This run uses the IHP SG13G2 PDK with a modified .lib file. The gates' delay, capacitance and power values were changed, so the results differ from those of the original IHP SG13G2. The other PDK files (.lef, .gds, wire RC) are unchanged.

**src/rtl/des_pkg.sv**
```systemverilog
// rtl/des_pkg.sv - DES key-schedule permutation tables, shift schedule and state encoding
package des_pkg;

    // Entries use DES numbering: bit 1 is the MSB of the source vector.
    localparam int PC1_TBL [56] = '{
        57, 49, 41, 33, 25, 17,  9,
         1, 58, 50, 42, 34, 26, 18,
        10,  2, 59, 51, 43, 35, 27,
        19, 11,  3, 60, 52, 44, 36,
        63, 55, 47, 39, 31, 23, 15,
         7, 62, 54, 46, 38, 30, 22,
        14,  6, 61, 53, 45, 37, 29,
        21, 13,  5, 28, 20, 12,  4
    };

    localparam int PC2_TBL [48] = '{
        14, 17, 11, 24,  1,  5,
         3, 28, 15,  6, 21, 10,
        23, 19, 12,  4, 26,  8,
        16,  7, 27, 20, 13,  2,
        41, 52, 31, 37, 47, 55,
        30, 40, 51, 45, 33, 48,
        44, 49, 39, 56, 34, 53,
        46, 42, 50, 36, 29, 32
    };

    localparam logic [1:0] SHIFT_TBL [16] = '{
        2'd1, 2'd1, 2'd2, 2'd2, 2'd2, 2'd2, 2'd2, 2'd2,
        2'd1, 2'd2, 2'd2, 2'd2, 2'd2, 2'd2, 2'd2, 2'd1
    };

    localparam logic [1:0] ST_IDLE = 2'd0;
    localparam logic [1:0] ST_GEN  = 2'd1;
    localparam logic [1:0] ST_DONE = 2'd2;

endpackage

```
**src/rtl/des_pc2.sv**
```systemverilog
// rtl/des_pc2.sv - combinational PC-2 compression of the 56-bit {C,D} register into a subkey
module des_pc2
    import des_pkg::*;
(
    input  logic [55:0] cd,
    output logic [47:0] subkey
);

    genvar i;
    generate
        for (i = 0; i < 48; i++) begin : g_bit
            assign subkey[47-i] = cd[56 - PC2_TBL[i]];
        end
    endgenerate

endmodule

```
**src/rtl/des_key_schedule.sv**
```systemverilog
// rtl/des_key_schedule.sv - sequential DES key schedule producing 16 registered subkeys
module des_key_schedule
    import des_pkg::*;
(
    input  logic        clk,
    input  logic        rst,
    input  logic        key_valid,
    output logic        key_ready,
    input  logic [63:0] key,
    input  logic        decrypt,
    output logic        keys_valid,
    output logic [47:0] subkey_0,
    output logic [47:0] subkey_1,
    output logic [47:0] subkey_2,
    output logic [47:0] subkey_3,
    output logic [47:0] subkey_4,
    output logic [47:0] subkey_5,
    output logic [47:0] subkey_6,
    output logic [47:0] subkey_7,
    output logic [47:0] subkey_8,
    output logic [47:0] subkey_9,
    output logic [47:0] subkey_10,
    output logic [47:0] subkey_11,
    output logic [47:0] subkey_12,
    output logic [47:0] subkey_13,
    output logic [47:0] subkey_14,
    output logic [47:0] subkey_15
);

    logic [1:0]  state;
    logic [27:0] c_r, d_r;
    logic [27:0] c_rot, d_rot;
    logic [3:0]  rnd;
    logic [3:0]  slot;
    logic        dec_r;
    logic [55:0] pc1_key;
    logic [47:0] pc2_out;
    logic [47:0] sk [16];
    logic        unused_parity;

    assign key_ready = (state != ST_GEN);
    assign unused_parity = ^{key[56], key[48], key[40], key[32],
                             key[24], key[16], key[8], key[0]};

    always_comb begin
        pc1_key = '0;
        for (int i = 0; i < 56; i++) begin
            pc1_key[55-i] = key[64 - PC1_TBL[i]];
        end
    end

    always_comb begin
        if (SHIFT_TBL[rnd] == 2'd2) begin
            c_rot = {c_r[25:0], c_r[27:26]};
            d_rot = {d_r[25:0], d_r[27:26]};
        end else begin
            c_rot = {c_r[26:0], c_r[27]};
            d_rot = {d_r[26:0], d_r[27]};
        end
    end

    // Decryption fills the slots back-to-front so the network can stay unchanged.
    assign slot = dec_r ? (4'd15 - rnd) : rnd;

    des_pc2 u_pc2 (
        .cd     ({c_rot, d_rot}),
        .subkey (pc2_out)
    );

    always_ff @(posedge clk) begin
        if (rst) begin
            state      <= ST_IDLE;
            c_r        <= '0;
            d_r        <= '0;
            rnd        <= '0;
            dec_r      <= 1'b0;
            keys_valid <= 1'b0;
            for (int i = 0; i < 16; i++) begin
                sk[i] <= '0;
            end
        end else if (key_valid && key_ready) begin
            c_r        <= pc1_key[55:28];
            d_r        <= pc1_key[27:0];
            dec_r      <= decrypt;
            rnd        <= '0;
            keys_valid <= 1'b0;
            state      <= ST_GEN;
        end else if (state == ST_GEN) begin
            c_r      <= c_rot;
            d_r      <= d_rot;
            sk[slot] <= pc2_out;
            rnd      <= rnd + 4'd1;
            if (rnd == 4'd15) begin
                state      <= ST_DONE;
                keys_valid <= 1'b1;
            end
        end
    end

    assign subkey_0  = sk[0];
    assign subkey_1  = sk[1];
    assign subkey_2  = sk[2];
    assign subkey_3  = sk[3];
    assign subkey_4  = sk[4];
    assign subkey_5  = sk[5];
    assign subkey_6  = sk[6];
    assign subkey_7  = sk[7];
    assign subkey_8  = sk[8];
    assign subkey_9  = sk[9];
    assign subkey_10 = sk[10];
    assign subkey_11 = sk[11];
    assign subkey_12 = sk[12];
    assign subkey_13 = sk[13];
    assign subkey_14 = sk[14];
    assign subkey_15 = sk[15];

endmodule

```
**config.mk**
```make
export PLATFORM = ihp-sg13g2
export DESIGN_NAME = des_key_schedule
export DESIGN_NICKNAME = d
export VERILOG_FILES = /design/src/rtl/des_pkg.sv /design/src/rtl/des_pc2.sv /design/src/rtl/des_key_schedule.sv
export SDC_FILE = /design/constraint.sdc
export NUM_CORES = 1
export LEC_CHECK = 0
export BUFFER_PORTS_ARGS = -buffer_cell sg13g2_buf_2
export CORE_UTILIZATION = 51
export CTS_CLUSTER_SIZE = 7
export DETAILED_ROUTE_END_ITERATION = 10
export GPL_ROUTABILITY_DRIVEN = 0
export LIB_FILES = /design/modified/sg13g2_stdcell_typ_1p20V_25C.lib
export PLACE_DENSITY = 0.89
export SETUP_SLACK_MARGIN = 0.4
export SLEW_MARGIN = 20
export SYNTH_ARGS = -nofsm -noshare
export SYNTH_HDL_FRONTEND = slang
export SYNTH_SLANG_ARGS = --single-unit
```
**constraint.sdc**
```tcl
create_clock -name clk -period 1.4 [get_ports clk]
set_input_delay 0.07 -clock clk [delete_from_list [all_inputs] [get_ports clk]]
set_output_delay 0.07 -clock clk [all_outputs]
set_load 0.02 [all_outputs]
```
**ihp-sg13g2_excerpts/config.mk**
```make
# From ihp-sg13g2/config.mk (excerpt)
# The design's config.mk overrides what is set with ?=.
export DONT_USE_CELLS += \
sg13g2_lgcp_1 \
sg13g2_sighold \
sg13g2_slgcp_1 \
sg13g2_dfrbp_2
export CORE_MARGIN ?= 17.5
export PLACE_DENSITY ?= 0.65
export MIN_ROUTING_LAYER    ?= Metal2
export MAX_ROUTING_LAYER    ?= Metal5
```
**ihp-sg13g2_excerpts/tech.lef**
```lef
# From ihp-sg13g2/lef/sg13g2_tech.lef (excerpt)
LAYER Metal2
  TYPE ROUTING ;
  DIRECTION VERTICAL ;
  PITCH 0.48 ;
  WIDTH 0.20 ;
END Metal2
LAYER Metal3
  TYPE ROUTING ;
  DIRECTION HORIZONTAL ;
  PITCH 0.42 ;
  WIDTH 0.20 ;
END Metal3
LAYER Metal4
  TYPE ROUTING ;
  DIRECTION VERTICAL ;
  PITCH 0.48 ;
  WIDTH 0.20 ;
END Metal4
LAYER Metal5
  TYPE ROUTING ;
  DIRECTION HORIZONTAL ;
  PITCH 0.42 ;
  WIDTH 0.20 ;
END Metal5
# From ihp-sg13g2/lef/sg13g2_stdcell.lef (excerpt)
SITE CoreSite
  CLASS CORE ;
  SIZE 0.48 BY 3.78 ;
END CoreSite
```
**ihp-sg13g2_excerpts/setRC.tcl**
```tcl
# From ihp-sg13g2/setRC.tcl (excerpt)
# Resistance in kohm and capacitance in pF, per um of wire. Final timing uses extracted values instead.
set_layer_rc -layer Metal2 -resistance 2.53519E-03 -capacitance 1.69121E-04
set_layer_rc -layer Metal3 -resistance 1.54329E-03 -capacitance 1.82832E-04
set_layer_rc -layer Metal4 -resistance 6.31424E-04 -capacitance 1.66454E-04
set_layer_rc -layer Metal5 -resistance 6.84051E-04 -capacitance 8.57431E-05
set_wire_rc -signal -resistance 2.07259E-03 -capacitance 1.73072E-04
set_wire_rc -clock -resistance 2.48603E-03 -capacitance 1.44812E-04
```
**ihp-sg13g2_excerpts/modified/cells.lib**
```liberty
/* modified .lib (not the original values) */
/* Excerpt of the modified library that the flow read. Cells: for some kinds of gate, the type with
   the most instances after synthesis (run 1). Some cells of the worst setup path after synthesis
   (run 1) are included. Some of that path's arcs have their delay table, with only the index points
   near the path's slews and loads. Of an arc's conditions, only those that set its delay on the
   path are kept. Further tables are examples, with their first few index points only. Everything
   else is left out. */
/* /design/modified/sg13g2_stdcell_typ_1p20V_25C.lib (modified) */
library (sg13g2_stdcell_typ_1p20V_25C) {
  delay_model : table_lookup;
  capacitive_load_unit (1,pf);
  leakage_power_unit : "1pW";
  time_unit : "1ns";
  voltage_unit : "1V";
  nom_voltage : 1.2;
  power_lut_template (POWER_7x7ds1) {
    variable_1 : input_transition_time;
    variable_2 : total_output_net_capacitance;
  }
  lu_table_template (TIMING_DELAY_7x7ds1) {
    variable_1 : input_net_transition;
    variable_2 : total_output_net_capacitance;
  }
  power_lut_template (passive_POWER_7x1ds1) {
    variable_1 : input_transition_time;
  }
  cell (sg13g2_a21oi_1) {
    area : 9.072;
    cell_leakage_power : 208.348;
    pin (Y) {
      direction : "output";
      function : "!((A1*A2)+B1)";
      max_capacitance : 0.3;
    }
    pin (A1) {
      direction : "input";
      capacitance : 0.00313448;
    }
    pin (A2) {
      direction : "input";
      capacitance : 0.00317147;
    }
    pin (B1) {
      direction : "input";
      capacitance : 0.00299342;
    }
  }
  cell (sg13g2_a221oi_1) {
    area : 14.5152;
    pin (Y) {
      direction : "output";
      function : "!((A1*A2)+(B1*B2)+C1)";
      max_capacitance : 0.3;
      timing () {
        related_pin : "A2";
        timing_sense : negative_unate;
        timing_type : combinational;
        when : "(A1 * B1 * !B2 * !C1)";
        cell_rise (TIMING_DELAY_7x7ds1) {
          index_1 ("0.0186, 0.0966");
          index_2 ("0.001, 0.0234");
          values ( \
            "0.155394, 0.416945", \
            "0.195043, 0.458242" \
          );
        }
      }
    }
    pin (A1) {
      direction : "input";
      capacitance : 0.00308521;
    }
    pin (A2) {
      direction : "input";
      capacitance : 0.00312257;
    }
    pin (B1) {
      direction : "input";
      capacitance : 0.00304151;
    }
    pin (B2) {
      direction : "input";
      capacitance : 0.00314141;
    }
    pin (C1) {
      direction : "input";
      capacitance : 0.00297014;
    }
  }
  cell (sg13g2_and2_1) {
    area : 9.072;
    cell_leakage_power : 258.707;
    pin (X) {
      direction : "output";
      function : "(A*B)";
      max_capacitance : 0.3;
      timing () {
        related_pin : "A";
        timing_sense : positive_unate;
        timing_type : combinational;
        cell_rise (TIMING_DELAY_7x7ds1) {
          index_1 ("0.0186, 0.0966, 0.174");
          index_2 ("0.001, 0.0234");
          values ( \
            "0.0974573, 0.198571", \
            "0.144776, 0.24732", \
            "0.175828, 0.279587" \
          );
        }
      }
    }
    pin (A) {
      direction : "input";
      capacitance : 0.00195777;
    }
    pin (B) {
      direction : "input";
      capacitance : 0.00195281;
    }
  }
  cell (sg13g2_buf_1) {
    area : 7.2576;
    cell_leakage_power : 291.237;
    pin (X) {
      direction : "output";
      function : "A";
      max_capacitance : 0.3;
    }
    pin (A) {
      direction : "input";
      capacitance : 0.00156174;
    }
  }
  cell (sg13g2_buf_16) {
    area : 45.36;
    pin (X) {
      direction : "output";
      function : "A";
      max_capacitance : 4.8;
      timing () {
        related_pin : "A";
        timing_sense : positive_unate;
        timing_type : combinational;
        cell_rise (TIMING_DELAY_7x7ds1) {
          index_1 ("0.0186, 0.0966, 0.174");
          index_2 ("0.001, 0.3744");
          values ( \
            "0.062686, 0.145535", \
            "0.104843, 0.189029", \
            "0.132189, 0.218633" \
          );
        }
      }
    }
    pin (A) {
      direction : "input";
      capacitance : 0.0117644;
    }
  }
  cell (sg13g2_dfrbpq_1) {
    area : 48.9888;
    cell_leakage_power : 1337.55;
    pin (Q) {
      direction : "output";
      function : "IQ";
      max_capacitance : 0.3;
      timing () {
        related_pin : "CLK";
        timing_sense : non_unate;
        timing_type : rising_edge;
        cell_rise (TIMING_DELAY_7x7ds1) {
          index_1 ("0.0186, 0.0966");
          index_2 ("0.001, 0.0234, 0.039");
          values ( \
            "0.186011, 0.263652, 0.315198", \
            "0.230721, 0.309045, 0.360729" \
          );
        }
      }
    }
    pin (CLK) {
      direction : "input";
      capacitance : 0.00243732;
      internal_power () {
        rise_power (passive_POWER_7x1ds1) {
          index_1 ("0.0186, 0.0966");
          values ( \
            "0.00916884, 0.00884821" \
          );
        }
      }
    }
    pin (D) {
      direction : "input";
      capacitance : 0.00124927;
    }
    pin (RESET_B) {
      direction : "input";
      capacitance : 0.00447626;
    }
    ff (IQ,IQN) {
      clear : "RESET_B'";
      clocked_on : "CLK";
      next_state : "D";
    }
  }
  cell (sg13g2_inv_1) {
    area : 5.4432;
    cell_leakage_power : 110.886;
    pin (Y) {
      direction : "output";
      function : "!(A)";
      max_capacitance : 0.3;
      timing () {
        related_pin : "A";
        timing_sense : negative_unate;
        timing_type : combinational;
        cell_rise (TIMING_DELAY_7x7ds1) {
          index_1 ("0.0186, 0.0966, 0.174");
          index_2 ("0.001, 0.0234, 0.039");
          values ( \
            "0.0257059, 0.106121, 0.160171", \
            "0.0497917, 0.159224, 0.215427", \
            "0.0618241, 0.201288, 0.264046" \
          );
        }
      }
    }
    pin (A) {
      direction : "input";
      capacitance : 0.00286745;
    }
  }
  cell (sg13g2_mux2_1) {
    area : 18.144;
    cell_leakage_power : 332.558;
    pin (X) {
      direction : "output";
      function : "(!S*A0)+(S*A1)";
      max_capacitance : 0.3;
      timing () {
        related_pin : "S";
        timing_sense : negative_unate;
        timing_type : combinational;
        when : "(A0 * !A1)";
        cell_fall (TIMING_DELAY_7x7ds1) {
          index_1 ("0.0186, 0.0966");
          index_2 ("0.001, 0.0234");
          values ( \
            "0.199594, 0.294745", \
            "0.247668, 0.342716" \
          );
        }
      }
      internal_power () {
        related_pin : "S";
        rise_power (POWER_7x7ds1) {
          index_1 ("0.0186, 0.0966");
          index_2 ("0.001, 0.0234, 0.039");
          values ( \
            "0.00862293, 0.0089845, 0.00901063", \
            "0.00853616, 0.00887939, 0.00893487" \
          );
        }
      }
    }
    pin (A0) {
      direction : "input";
      capacitance : 0.00194638;
    }
    pin (A1) {
      direction : "input";
      capacitance : 0.00201923;
    }
    pin (S) {
      direction : "input";
      capacitance : 0.00353522;
    }
  }
  cell (sg13g2_nand2_1) {
    area : 7.2576;
    cell_leakage_power : 124.306;
    pin (Y) {
      direction : "output";
      function : "!(A*B)";
      max_capacitance : 0.3;
    }
    pin (A) {
      direction : "input";
      capacitance : 0.00285707;
    }
    pin (B) {
      direction : "input";
      capacitance : 0.00294834;
    }
  }
  cell (sg13g2_nand4_1) {
    area : 10.8864;
    pin (Y) {
      direction : "output";
      function : "!(A*B*C*D)";
      max_capacitance : 0.3;
      timing () {
        related_pin : "D";
        timing_sense : negative_unate;
        timing_type : combinational;
        cell_fall (TIMING_DELAY_7x7ds1) {
          index_1 ("0.0186, 0.0966");
          index_2 ("0.001, 0.0234");
          values ( \
            "0.0995476, 0.313068", \
            "0.130553, 0.347982" \
          );
        }
      }
    }
    pin (A) {
      direction : "input";
      capacitance : 0.00284232;
    }
    pin (B) {
      direction : "input";
      capacitance : 0.00298024;
    }
    pin (C) {
      direction : "input";
      capacitance : 0.00299878;
    }
    pin (D) {
      direction : "input";
      capacitance : 0.00296935;
    }
  }
  cell (sg13g2_nor2b_1) {
    area : 9.072;
    cell_leakage_power : 218.833;
    pin (Y) {
      direction : "output";
      function : "!(A+!B_N)";
      max_capacitance : 0.3;
      timing () {
        related_pin : "A";
        timing_sense : negative_unate;
        timing_type : combinational;
        cell_rise (TIMING_DELAY_7x7ds1) {
          index_1 ("0.0186, 0.0966");
          index_2 ("0.001, 0.0234, 0.039");
          values ( \
            "0.0342623, 0.163045, 0.250508", \
            "0.0565065, 0.197259, 0.284834" \
          );
        }
      }
      internal_power () {
        related_pin : "B_N";
        rise_power (POWER_7x7ds1) {
          index_1 ("0.0186, 0.0966, 0.174");
          index_2 ("0.001, 0.0234, 0.039");
          values ( \
            "0.00585023, 0.00607449, 0.00605848", \
            "0.00571664, 0.0060037, 0.00612931", \
            "0.00567193, 0.00593558, 0.00594474" \
          );
        }
      }
    }
    pin (A) {
      direction : "input";
      capacitance : 0.00233878;
    }
    pin (B_N) {
      direction : "input";
      capacitance : 0.00181274;
    }
  }
  cell (sg13g2_o21ai_1) {
    area : 9.072;
    cell_leakage_power : 311.534;
    pin (Y) {
      direction : "output";
      function : "!((A1+A2)*B1)";
      max_capacitance : 0.3;
      timing () {
        related_pin : "B1";
        timing_sense : negative_unate;
        timing_type : combinational;
        when : "(!A1 * A2)";
        cell_rise (TIMING_DELAY_7x7ds1) {
          index_1 ("0.0186, 0.0966");
          index_2 ("0.001, 0.0234");
          values ( \
            "0.0222796, 0.0882835", \
            "0.0424932, 0.125168" \
          );
        }
      }
    }
    pin (A1) {
      direction : "input";
      capacitance : 0.00350641;
    }
    pin (A2) {
      direction : "input";
      capacitance : 0.00347422;
    }
    pin (B1) {
      direction : "input";
      capacitance : 0.00333802;
    }
  }
  cell (sg13g2_or2_1) {
    area : 9.072;
    cell_leakage_power : 172.343;
    pin (X) {
      direction : "output";
      function : "(A+B)";
      max_capacitance : 0.3;
      timing () {
        related_pin : "A";
        timing_sense : positive_unate;
        timing_type : combinational;
        cell_rise (TIMING_DELAY_7x7ds1) {
          index_1 ("0.0186, 0.0966");
          index_2 ("0.001, 0.0234");
          values ( \
            "0.059185, 0.128458", \
            "0.0982069, 0.168029" \
          );
        }
      }
    }
    pin (A) {
      direction : "input";
      capacitance : 0.00202437;
    }
    pin (B) {
      direction : "input";
      capacitance : 0.00188364;
    }
  }
  cell (sg13g2_tiehi) {
    area : 7.2576;
    cell_leakage_power : 85.3572;
    pin (L_HI) {
      direction : "output";
      function : "1";
    }
  }
}
```
Results with the modified .lib:
==> Use of the excerpt's cells after synthesis (run 1) <==
{ "synth_cell_usage": {"columns": ["lib_cell", "n", "total_area_um2"], "rows": [
  ["mux2_1", 874, 15857.9],
  ["dfrbpq_1", 831, 40709.7],
  ["nor2b_1", 768, 6967.3],
  ["buf_1", 157, 1139.4],
  ["a21oi_1", 62, 562.5],
  ["a221oi_1", 57, 827.4],
  ["inv_1", 57, 310.3],
  ["nand2_1", 56, 406.4],
  ["buf_16", 50, 2268.0],
  ["o21ai_1", 9, 81.6],
  ["and2_1", 4, 36.3],
  ["or2_1", 2, 18.1],
  ["nand4_1", 1, 10.9],
  ["tiehi", 1, 7.3],
  ["other types (13)", 220, 3962.6],
  ["all cells", 3149, 73165.6]
]} }

==> Worst setup path after synthesis (run 1), arc by arc <==
OpenSTA, ideal clock, no wires.
{ "synth_path_start": {"path_type": "register -> register", "launch_clk_at_ns": 0.0000} }
{ "synth_path_arcs": {"columns": ["lib_cell", "pins", "edge_in_out", "input_slew_ns", "fanout", "load_cap_pF", "cell_delay_ns", "out_arrival_ns"], "rows": [
  ["dfrbpq_1", "CLK to Q", "rise to rise", 0.0000, 1, 0.0060, 0.1927, 0.1927],
  ["buf_8", "A to X", "rise to rise", 0.0433, 3, 0.0159, 0.0825, 0.2752],
  ["buf_16", "A to X", "rise to rise", 0.0254, 10, 0.0280, 0.0724, 0.3476],
  ["nand4_1", "D to Y", "rise to fall", 0.0238, 1, 0.0032, 0.1230, 0.4706],
  ["o21ai_1", "B1 to Y", "fall to rise", 0.0903, 1, 0.0060, 0.0590, 0.5296],
  ["buf_8", "A to X", "rise to rise", 0.0822, 5, 0.0360, 0.1126, 0.6423],
  ["buf_8", "A to X", "rise to rise", 0.0380, 10, 0.0432, 0.0917, 0.7340],
  ["buf_16", "A to X", "rise to rise", 0.0398, 10, 0.0454, 0.0840, 0.8180],
  ["buf_8", "A to X", "rise to rise", 0.0293, 10, 0.0357, 0.0836, 0.9016],
  ["mux2_1", "S to X", "rise to fall", 0.0354, 1, 0.0031, 0.2187, 1.1203],
  ["a221oi_1", "A2 to Y", "fall to rise", 0.0514, 1, 0.0012, 0.1749, 1.2952]
]} }
{ "synth_path_end": {"arrival_time_ns": 1.2952, "required_time_ns": 1.2253, "setup_slack_ns": -0.0699} }

Results with the modified .lib:
==> results.cfg, run 1 <==
[logic_synthesis]
synth_cells = 3149
yosys.cell_types.count = 27
synth_area_mm2 = 0.0732
syn_area_per_cell_um2 = 23.2
ys_seq_area_share_pct = 55.6
synth_seq_cells = 831
ys_warn_count = 1

[clock_tree]
path_clk_slew_ps = 30
cts_htree_levels = 5
numCtsBuffers = 168
cts_tree = done
clock-sinks = 831
clk_latency_ps = 430
clk_path_buf_depth = 4
cts_root_buf = buf_16

[power_and_ir_drop]
leakage_nw = 6610
power_mw = 55.8
p_per_area_mw_per_mm2 = 518
vdd_drop_max_v = 0.0103

[worst_setup_path]
critPathArrivalTime_ps = 2160
path_common_cell = buf_8
endpoint_kind = flop
cp_data_required_time_ps = 1650
r2r_slack_ps = -510
crit_chain = nand4_1 > o21ai_1 > buf_8 > buf_16 > buf_1 > mux2_2 > buf_8 > mux2_1
r2r-start = rnd[1]
cpPeakStageDelay_ps = 400
startpoint_type = flop
ff2ff_path_depth = 8
critical_path_depth = 8
critPathMaxFanout = 6
path_buf_inv = 4
critPathTopFamily = multiplexers
crit_type = flop to flop
r2r-end = sk[1][15]
crit_slowest_cell = mux2_2

[drt]
wirelength_um = 249000
remaining_drc_errors = 0
drtAntennaViolNets = 0
dr.pass1.iters = 5
drt-initial-drc-count = 3833
route.detailed.wl_per_inst_um = 45.3
post_drt_via_cell_ratio = 6.51
vias = 35800

[sta]
worst_pin_slew_ps = 318
rsz0062_at_grt = yes
finalHoldViolations = 0
period_needed_ps = 1910
final.setup.tns_ps = -272720
drv_fanout = 1
slew_headroom_pct = 87.3
worst_slack_ps = -515
finalMaxSlewViolations = 0
setup_viol = 825
skew_ps = 30.9
fin_crit_sh_pct = 137
whs_ps = 116
fmax_ghz = 0.522

[run_status]
violations = max-fanout violations, negative setup slack
status = finished with violations

[finish]
n_fill_cell = 4460
area_growth_pct = 47.2
drive_gt1_share_pct = 29.0
n_antenna_cell = 0
finalNetCount = 5561
post-route-util_pct = 76.1
fin_cells = 5504
finalInstanceArea_mm2 = 0.108

[die]
die_area_mm2 = 0.171
coreArea_mm2 = 0.142
boundaryPins = 838
fp-row-count = 99
die_w_um = 414
initial_core_util_pct = 51.7
n_tap_cell = 0
die_h_um = 414

[placed_design]
placed_area_mm2 = 0.0852
placed_cells = 5115
portBuffers = 829
hpwl_um = 149000
place_ws_ps = -555

[flow_run]
maxCapViolCount = 0

[global_routing]
grt_pass1_wl_um = 321000
grt_use_total_pct = 16.9
grt_start_max_net_pins = 17
antenna_found_initial = 0
grt_pass1_vias = 33600
grt_overflow = 0

[worst_hold_path]
min_path_cells = 4
hp-class = input port to flop
worstHoldStart = key[47]
hold_end = c_r[22]
[final cells by class]
class                   instances  area, µm²  share of cell area (%)
clock buffers                 180       8050                    7.47
multi-input cells            1872      25200                    23.4
repair buffers               1730      27400                    25.4
clock inverters                 1       7.26                 0.00674
tie cells                     831       6030                    5.60
inverters                      59        328                   0.305
flip-flops and latches        831      40700                    37.8
[what timing repair did]
action	4_1_cts	5_1_grt
gates resized for setup	915	286
endpoints found under the setup margin	834	882
setup buffers	92	59
hold buffers	57	0
pin swaps	23	32
hold endpoints to repair	56	0
[layer usage]
layer   GRT usage [%]  wire, µm  vias to the layer above
Metal2           43.4    127000                    17900
Metal1              -         -                    15100
Metal5         0.0675       430                        -
Metal3           23.5     94500                     2760
Metal4           2.93     27100                       47
[cells in the final DEF, fill, tap and decap left out, types with 56 or more instances in the layout]
master           n
buf_2          903
mux2_1         859
tiehi          831
dfrbpq_1       826
nor2b_1        768
buf_16         404
buf_1          290
buf_8          239
a21oi_1         61
inv_1           57
a221oi_1        57
dlygate4sd3_1   57
nand2_1         56
[report_power, final]
part | switching (mW) | internal (mW) | total [mW]
Combinational | 2.03 | 2.00 | 4.04
Clock | 7.58 | 17.1 | 24.7
Sequential | 0.179 | 26.9 | 27.1
[flip-flops by register name, indices dropped and copies added, names as in the netlist]
| signal | flops |
|---|---|
| state | 2 |
| dec_r | 1 |
| sk | 768 |
| c_r | 28 |
| d_r | 28 |
| rnd | 4 |
[tightest hold or removal path, delay by kind of cell]
| family | cells | cell delay, ps |
|---|---|---|
| buffers and inverters | 2 | 170 |
| AOI/OAI and AO/OA | 1 | 130 |
| and+or+nand+nor | 1 | 120 |
[cells in the mapped netlist]
cell,count,area share (%)
nand2_1,56,0.56
dfrbpq_1,831,56
buf_8,111,3.6
inv_1,57,0.42
tiehi,1,0.0099
buf_16,50,3.1
buf_2,9,0.11
nor2_1,7,0.069
nand4_1,1,0.015
nand3b_1,5,0.087
a221oi_1,57,1.1
nand2b_1,5,0.062
mux2_2,2,0.055
or2_1,2,0.025
buf_4,59,1.2
nor2b_2,1,0.017
buf_1,157,1.6
a21oi_1,62,0.77
o21ai_1,9,0.11
nand3_1,17,0.21
inv_2,1,0.0099
inv_4,1,0.015
and2_1,4,0.050
nor2b_1,768,9.5
mux2_1,874,22
nor2_2,1,0.015
a22oi_1,1,0.015
[cell families after synthesis]
kind of cell    synth area share, %
mux                            21.7
other cells                 0.00992
buf+inv                        9.97
compound gates                 2.03
simple gates                   10.6
flops                          55.6
[worst max-delay path by stage]
stage	slack, ps	endpoint	startpoint
final	-510	sk[1][15]	rnd[1]
after global routing	-500	d_r[11]	rnd[1]
after CTS	-210	sk[0][12]	rnd[1]
after detailed placement	-550	sk[4][43]	rnd[2]
after global placement	-480	sk[11][38]	rnd[1]
after floorplan	-30	sk[11][27]	rnd[0]
Power figures use the tool's default switching activity.
==> run 2: changes to the inputs <==
CORE_UTILIZATION = 50   (was 51)
PLACE_DENSITY = 0.88   (was 0.89)
SYNTH_HIERARCHICAL = 1   (was unset)
Results with the modified .lib:
==> results.cfg, run 2 <==
[clock_tree]
clock-sinks = 831
path_clk_slew_ps = 30
cts_tree = done
clk_latency_ps = 420
numCtsBuffers = 168
cts_root_buf = buf_16
clk_path_buf_depth = 4
cts_htree_levels = 5

[sta]
period_needed_ps = 1790
finalHoldViolations = 0
final.setup.tns_ps = -201610
whs_ps = 90.8
fmax_ghz = 0.559
worst_slack_ps = -390
worst_pin_slew_ps = 338
rsz0062_at_grt = yes
skew_ps = 18.9
finalMaxSlewViolations = 0
setup_viol = 823
slew_headroom_pct = 86.5
drv_fanout = 1
fin_crit_sh_pct = 128

[finish]
final_cell_mix = buf_2, tiehi, dfrbpq_1
n_fill_cell = 4652
drive_gt1_share_pct = 28.9
fin_cells = 5595
top_regs = sk x768, c_r x28, d_r x28
area_growth_pct = 49.4
multi_input_area_mm2 = 0.0243
mostFrequentLayoutCell = buf_2
n_antenna_cell = 0
top_register = sk
finalInstanceArea_mm2 = 0.106
largest_reg_flops = 768
seqCellArea_mm2 = 0.0407
finalNetCount = 5655

[power_and_ir_drop]
leakage_nw = 6580
p_sw_mw = 9.69
power_mw = 56.0
p_per_area_mw_per_mm2 = 528
pwr-share-comb_pct = 7.9
clkPwrFrac_pct = 43.8
swShare_pct = 17.3
p_seq_share_pct = 48.3
p_int_mw = 46.3
vdd_drop_max_v = 0.0113

[flow_run]
maxCapViolCount = 0

[worst_setup_path]
r2r-end = d_r[6]
crit_start = rnd[1]
cpPeakStageDelay_ps = 320
crit_type = flop to flop
startpoint_type = flop
r2r-start = rnd[1]
endpoint_kind = flop
cp_data_required_time_ps = 1570
ff2ff_path_depth = 7
critPathTopFamily = compound AO/OA/AOI/OAI gates
crit_slowest_cell = a221oi_1
crit_chain = or2_1 > o21ai_1 > buf_8 > buf_16 > mux2_1 > buf_1 > a221oi_1
r2r_slack_ps = -390
critPathMaxFanout = 6
critPathArrivalTime_ps = 1960
path_buf_inv = 3

[die]
coreArea_mm2 = 0.141
die_w_um = 412
n_tap_cell = 0
initial_core_util_pct = 50.4
die_h_um = 412
fp-row-count = 99
die_area_mm2 = 0.170
boundaryPins = 838

[worst_hold_path]
hold_end = d_r[13]
min_path_cells = 4
hp-class = input port to flop
worstHoldStart = key_valid

[logic_synthesis]
synth_cells = 3152
syn_area_per_cell_um2 = 22.5
ys_warn_count = 4
synth_area_mm2 = 0.0710

[drt]
remaining_drc_errors = 0
route.detailed.wl_per_inst_um = 42.8
vias = 35100
drt-initial-drc-count = 3495
dr.pass1.iters = 5
drtAntennaViolNets = 0
post_drt_via_cell_ratio = 6.28
wirelength_um = 239000

[global_routing]
grt_pass1_wl_um = 317000
grt_start_max_net_pins = 17
grt_pass1_vias = 33500
grt_use_total_pct = 16.8
antenna_found_initial = 0
grt_overflow = 0

[run_status]
status = finished with violations
violations = max-fanout violations, negative setup slack

[placed_design]
hpwl_um = 151000
placed_area_mm2 = 0.0851
placed_cells = 5181
portBuffers = 829
run 2: layer usage:
layer | routed length (µm) | global-route usage (%) | part of all wire [%] | vias up
Metal1 | - | - | - | 15200
Metal2 | 122000 | 43.1 | 51 | 17300
Metal3 | 91600 | 23.4 | 38 | 2589
Metal4 | 24600 | 2.80 | 10 | 92
Metal5 | 1340 | 0.166 | 0.56 | -
run 2: what timing repair did:
action | in CTS | in global routing
endpoints found under the setup margin | 836 | 901
setup buffers | 136 | 39
endpoints found under the hold margin | 57 | 0
hold buffers | 61 | 0
resized for setup | 904 | 229
pin swaps | 23 | 24
run 2: worst register-to-register path: cells and delay by family (launching register included):
family	cells	stage delay, ps
AOI/OAI and AO/OA	2	510
buffers and inverters	3	410
muxes	1	290
DFF	1	220
and+or+nand+nor	1	130
run 2: worst max-delay path by stage:
stage	end	slack, ps	cells after the start
after floorplan	sk[0][0]	-150	13
after global placement	sk[5][25]	-590	8
after detailed placement	sk[5][20]	-670	8
after CTS	sk[14][46]	-260	9
after global routing	sk[0][42]	-420	10
final	d_r[6]	-390	7
run 2: layout make-up:
type / count / area share (%)
Timing Repair Buffer: 1824 / 24.7
Inverter: 107 / 0.713
Sequential cell: 831 / 38.4
Multi-Input combinational cell: 1824 / 22.9
Clock inverter: 1 / 0.00684
Clock buffer: 177 / 7.57
Tie cell: 831 / 5.68
run 2: power by group through the flow:
stage / clock network [mW] / logic, mW / registers, mW
detailed placement: 0 / 2.28 / 27.3
floorplan: 0 / 1.75 / 27.3
global placement: 0 / 2.22 / 27.3
CTS: 23.9 / 3.72 / 27.0
global route: 25.2 / 4.65 / 27.1
finish: 24.5 / 4.43 / 27.1
run 2: metrics by stage:
| stage | util (%) | setup WS (ps) |
|---|---|---|
| 6_report | 75.3 | -390 |
| 5_1_grt | 75.3 | -423 |
| 2_1_floorplan | - | -145 |
| 3_3_place_gp | 60.4 | -589 |
| 3_5_place_dp | 60.5 | -670 |
| 4_1_cts | 73.6 | -256 |
==> run 3: changes to the inputs <==
ABC_AREA = 1   (was unset)
Results with the modified .lib:
==> results.cfg, run 3 <==
[logic_synthesis]
synth_cells = 4541
ys_warn_count = 4
synth_area_mm2 = 0.0711
syn_area_per_cell_um2 = 15.7

[worst_setup_path]
cp_data_required_time_ps = 1620
cpPeakStageDelay_ps = 230
r2r_slack_ps = -510
crit_slowest_cell = dfrbpq_2
endpoint_kind = flop
crit_chain = buf_2 > nand2_2 > nor2_2 > nor2_2 > buf_8 > buf_8 > buf_16 > nor2_2 > or2_2 > buf_1 > buf_8 > nand3_1 > o21ai_1
startpoint_type = flop
ff2ff_path_depth = 13
crit_type = flop to flop
r2r-end = sk[1][37]
critPathArrivalTime_ps = 2130
critPathMaxFanout = 7
r2r-start = rnd[2]

[clock_tree]
cts_root_buf = buf_16
clock-sinks = 831
path_clk_slew_ps = 30
numCtsBuffers = 168
cts_tree = done
cts_htree_levels = 5
clk_path_buf_depth = 4
clk_latency_ps = 440

[finish]
post-route-util_pct = 81.6
fin_cells = 7222
n_antenna_cell = 0
top_register = sk
mostFrequentLayoutCell = buf_2
final_cell_mix = buf_2, inv_1, tiehi
largest_reg_flops = 768
area_growth_pct = 61.7
n_fill_cell = 3742
top_regs = sk x768, c_r x28, d_r x28
finalNetCount = 7280
drive_gt1_share_pct = 34.8

[sta]
slew_headroom_pct = 88.9
worst_slack_ps = -507
finalMaxSlewViolations = 0
period_needed_ps = 1910
setup_viol = 830
fin_crit_sh_pct = 136
skew_ps = 28.7
rsz0062_at_grt = yes
finalHoldViolations = 0
worst_pin_slew_ps = 278
fmax_ghz = 0.524
drv_fanout = 1

[power_and_ir_drop]
p_seq_share_pct = 46.2
clkPwrFrac_pct = 43.8
vdd_drop_max_v = 0.0327
p_int_mw = 46.9
leakage_nw = 6640
p_sw_mw = 11.7
swShare_pct = 20.0
p_per_area_mw_per_mm2 = 510
pwr-share-comb_pct = 10.1

[die]
initial_core_util_pct = 50.5
coreArea_mm2 = 0.141
die_w_um = 412
die_h_um = 412
n_tap_cell = 0
boundaryPins = 838
die_area_mm2 = 0.170
fp-row-count = 99

[global_routing]
grt_pass1_vias = 43300
grt_use_total_pct = 21.7
grt_overflow = 0
grt_start_max_net_pins = 17
antenna_found_initial = 0
grt_pass1_wl_um = 409000

[flow_run]
maxCapViolCount = 0

[run_status]
violations = max-fanout violations, negative setup slack
status = finished with violations

[worst_hold_path]
min_path_cells = 5
hp-class = input port to flop
worstHoldStart = key[33]
hold_end = d_r[23]

[drt]
vias = 50300
route.detailed.wl_per_inst_um = 46.7
wirelength_um = 337000
dr.pass1.iters = 5
remaining_drc_errors = 0
drt-initial-drc-count = 8037
drtAntennaViolNets = 0
post_drt_via_cell_ratio = 6.97

[placed_design]
hpwl_um = 165000
placed_cells = 6674
portBuffers = 829
## run 3: final cells by class
type / instances / area, µm² / area share [%]
Tie cell: 831 / 6030 / 5.24
Clock inverter: 1 / 7.26 / 0.00631
Sequential cell: 831 / 40700 / 35.4
Multi-Input combinational cell: 2261 / 21800 / 18.9
Clock buffer: 179 / 8040 / 6.99
Inverter: 1036 / 5800 / 5.04
Timing Repair Buffer: 2083 / 32700 / 28.4
## run 3: worst max path at each step
stage	from	to	slack, ps	cells after the start
4_1_cts	rnd[0]	sk[11][35]	-240	12
3_3_place_gp	rnd[2]	sk[4][6]	-560	10
5_1_grt	rnd[2]	sk[1][37]	-530	13
6_report	rnd[2]	sk[1][37]	-510	13
3_5_place_dp	rnd[2]	sk[4][21]	-630	10
2_1_floorplan	rnd[0]	sk[1][9]	70	15
## run 3: power groups by stage
stage | Combinational (mW) | Clock, mW | Sequential [mW]
finish | 5.91 | 25.7 | 27.1
global route | 6.05 | 26.1 | 27.1
CTS | 4.62 | 24.2 | 27.1
detailed placement | 2.85 | 0 | 27.3
global placement | 2.79 | 0 | 27.3
floorplan | 2.17 | 0 | 27.3
## run 3: timing repair
item / in CTS / in global routing
setup buffers: 219 / 127
endpoints found under the setup margin: 873 / 1023
pin swaps: 151 / 119
resized for setup: 1499 / 564
hold buffers: 22 / 0
hold endpoints to repair: 22 / 0
## run 3: metal layers
metal / wire, µm / part of all wire, % / track usage (%)
Metal2: 139000 / 41 / 54.1
Metal3: 117000 / 35 / 28.3
Metal4: 76500 / 23 / 7.52
Metal5: 4150 / 1.2 / 0.297
## run 3: critical path: cells and delay by family, from the launching register on
| family | cells | cell delay (ps) |
|---|---|---|
| buffers and inverters | 6 | 640 |
| DFF | 1 | 230 |
| AOI/OAI and AO/OA | 1 | 130 |
| and+or+nand+nor | 6 | 700 |
## run 3: stage by stage
stage | setup TNS [ps] | area [µm²] | setup WS [ps] | total power, mW | hold WS, ps
floorplan | 0 | 80400 | 74.4 | 29.5 | 192
global placement | -211340 | 87200 | -564 | 30.1 | 295
detailed placement | -255550 | 87200 | -631 | 30.1 | 296
CTS | -97470 | 110000 | -236 | 55.9 | 6.72
global route | -263890 | 115000 | -525 | 59.2 | 16.6
finish | -219160 | 115000 | -507 | 58.7 | 86.4
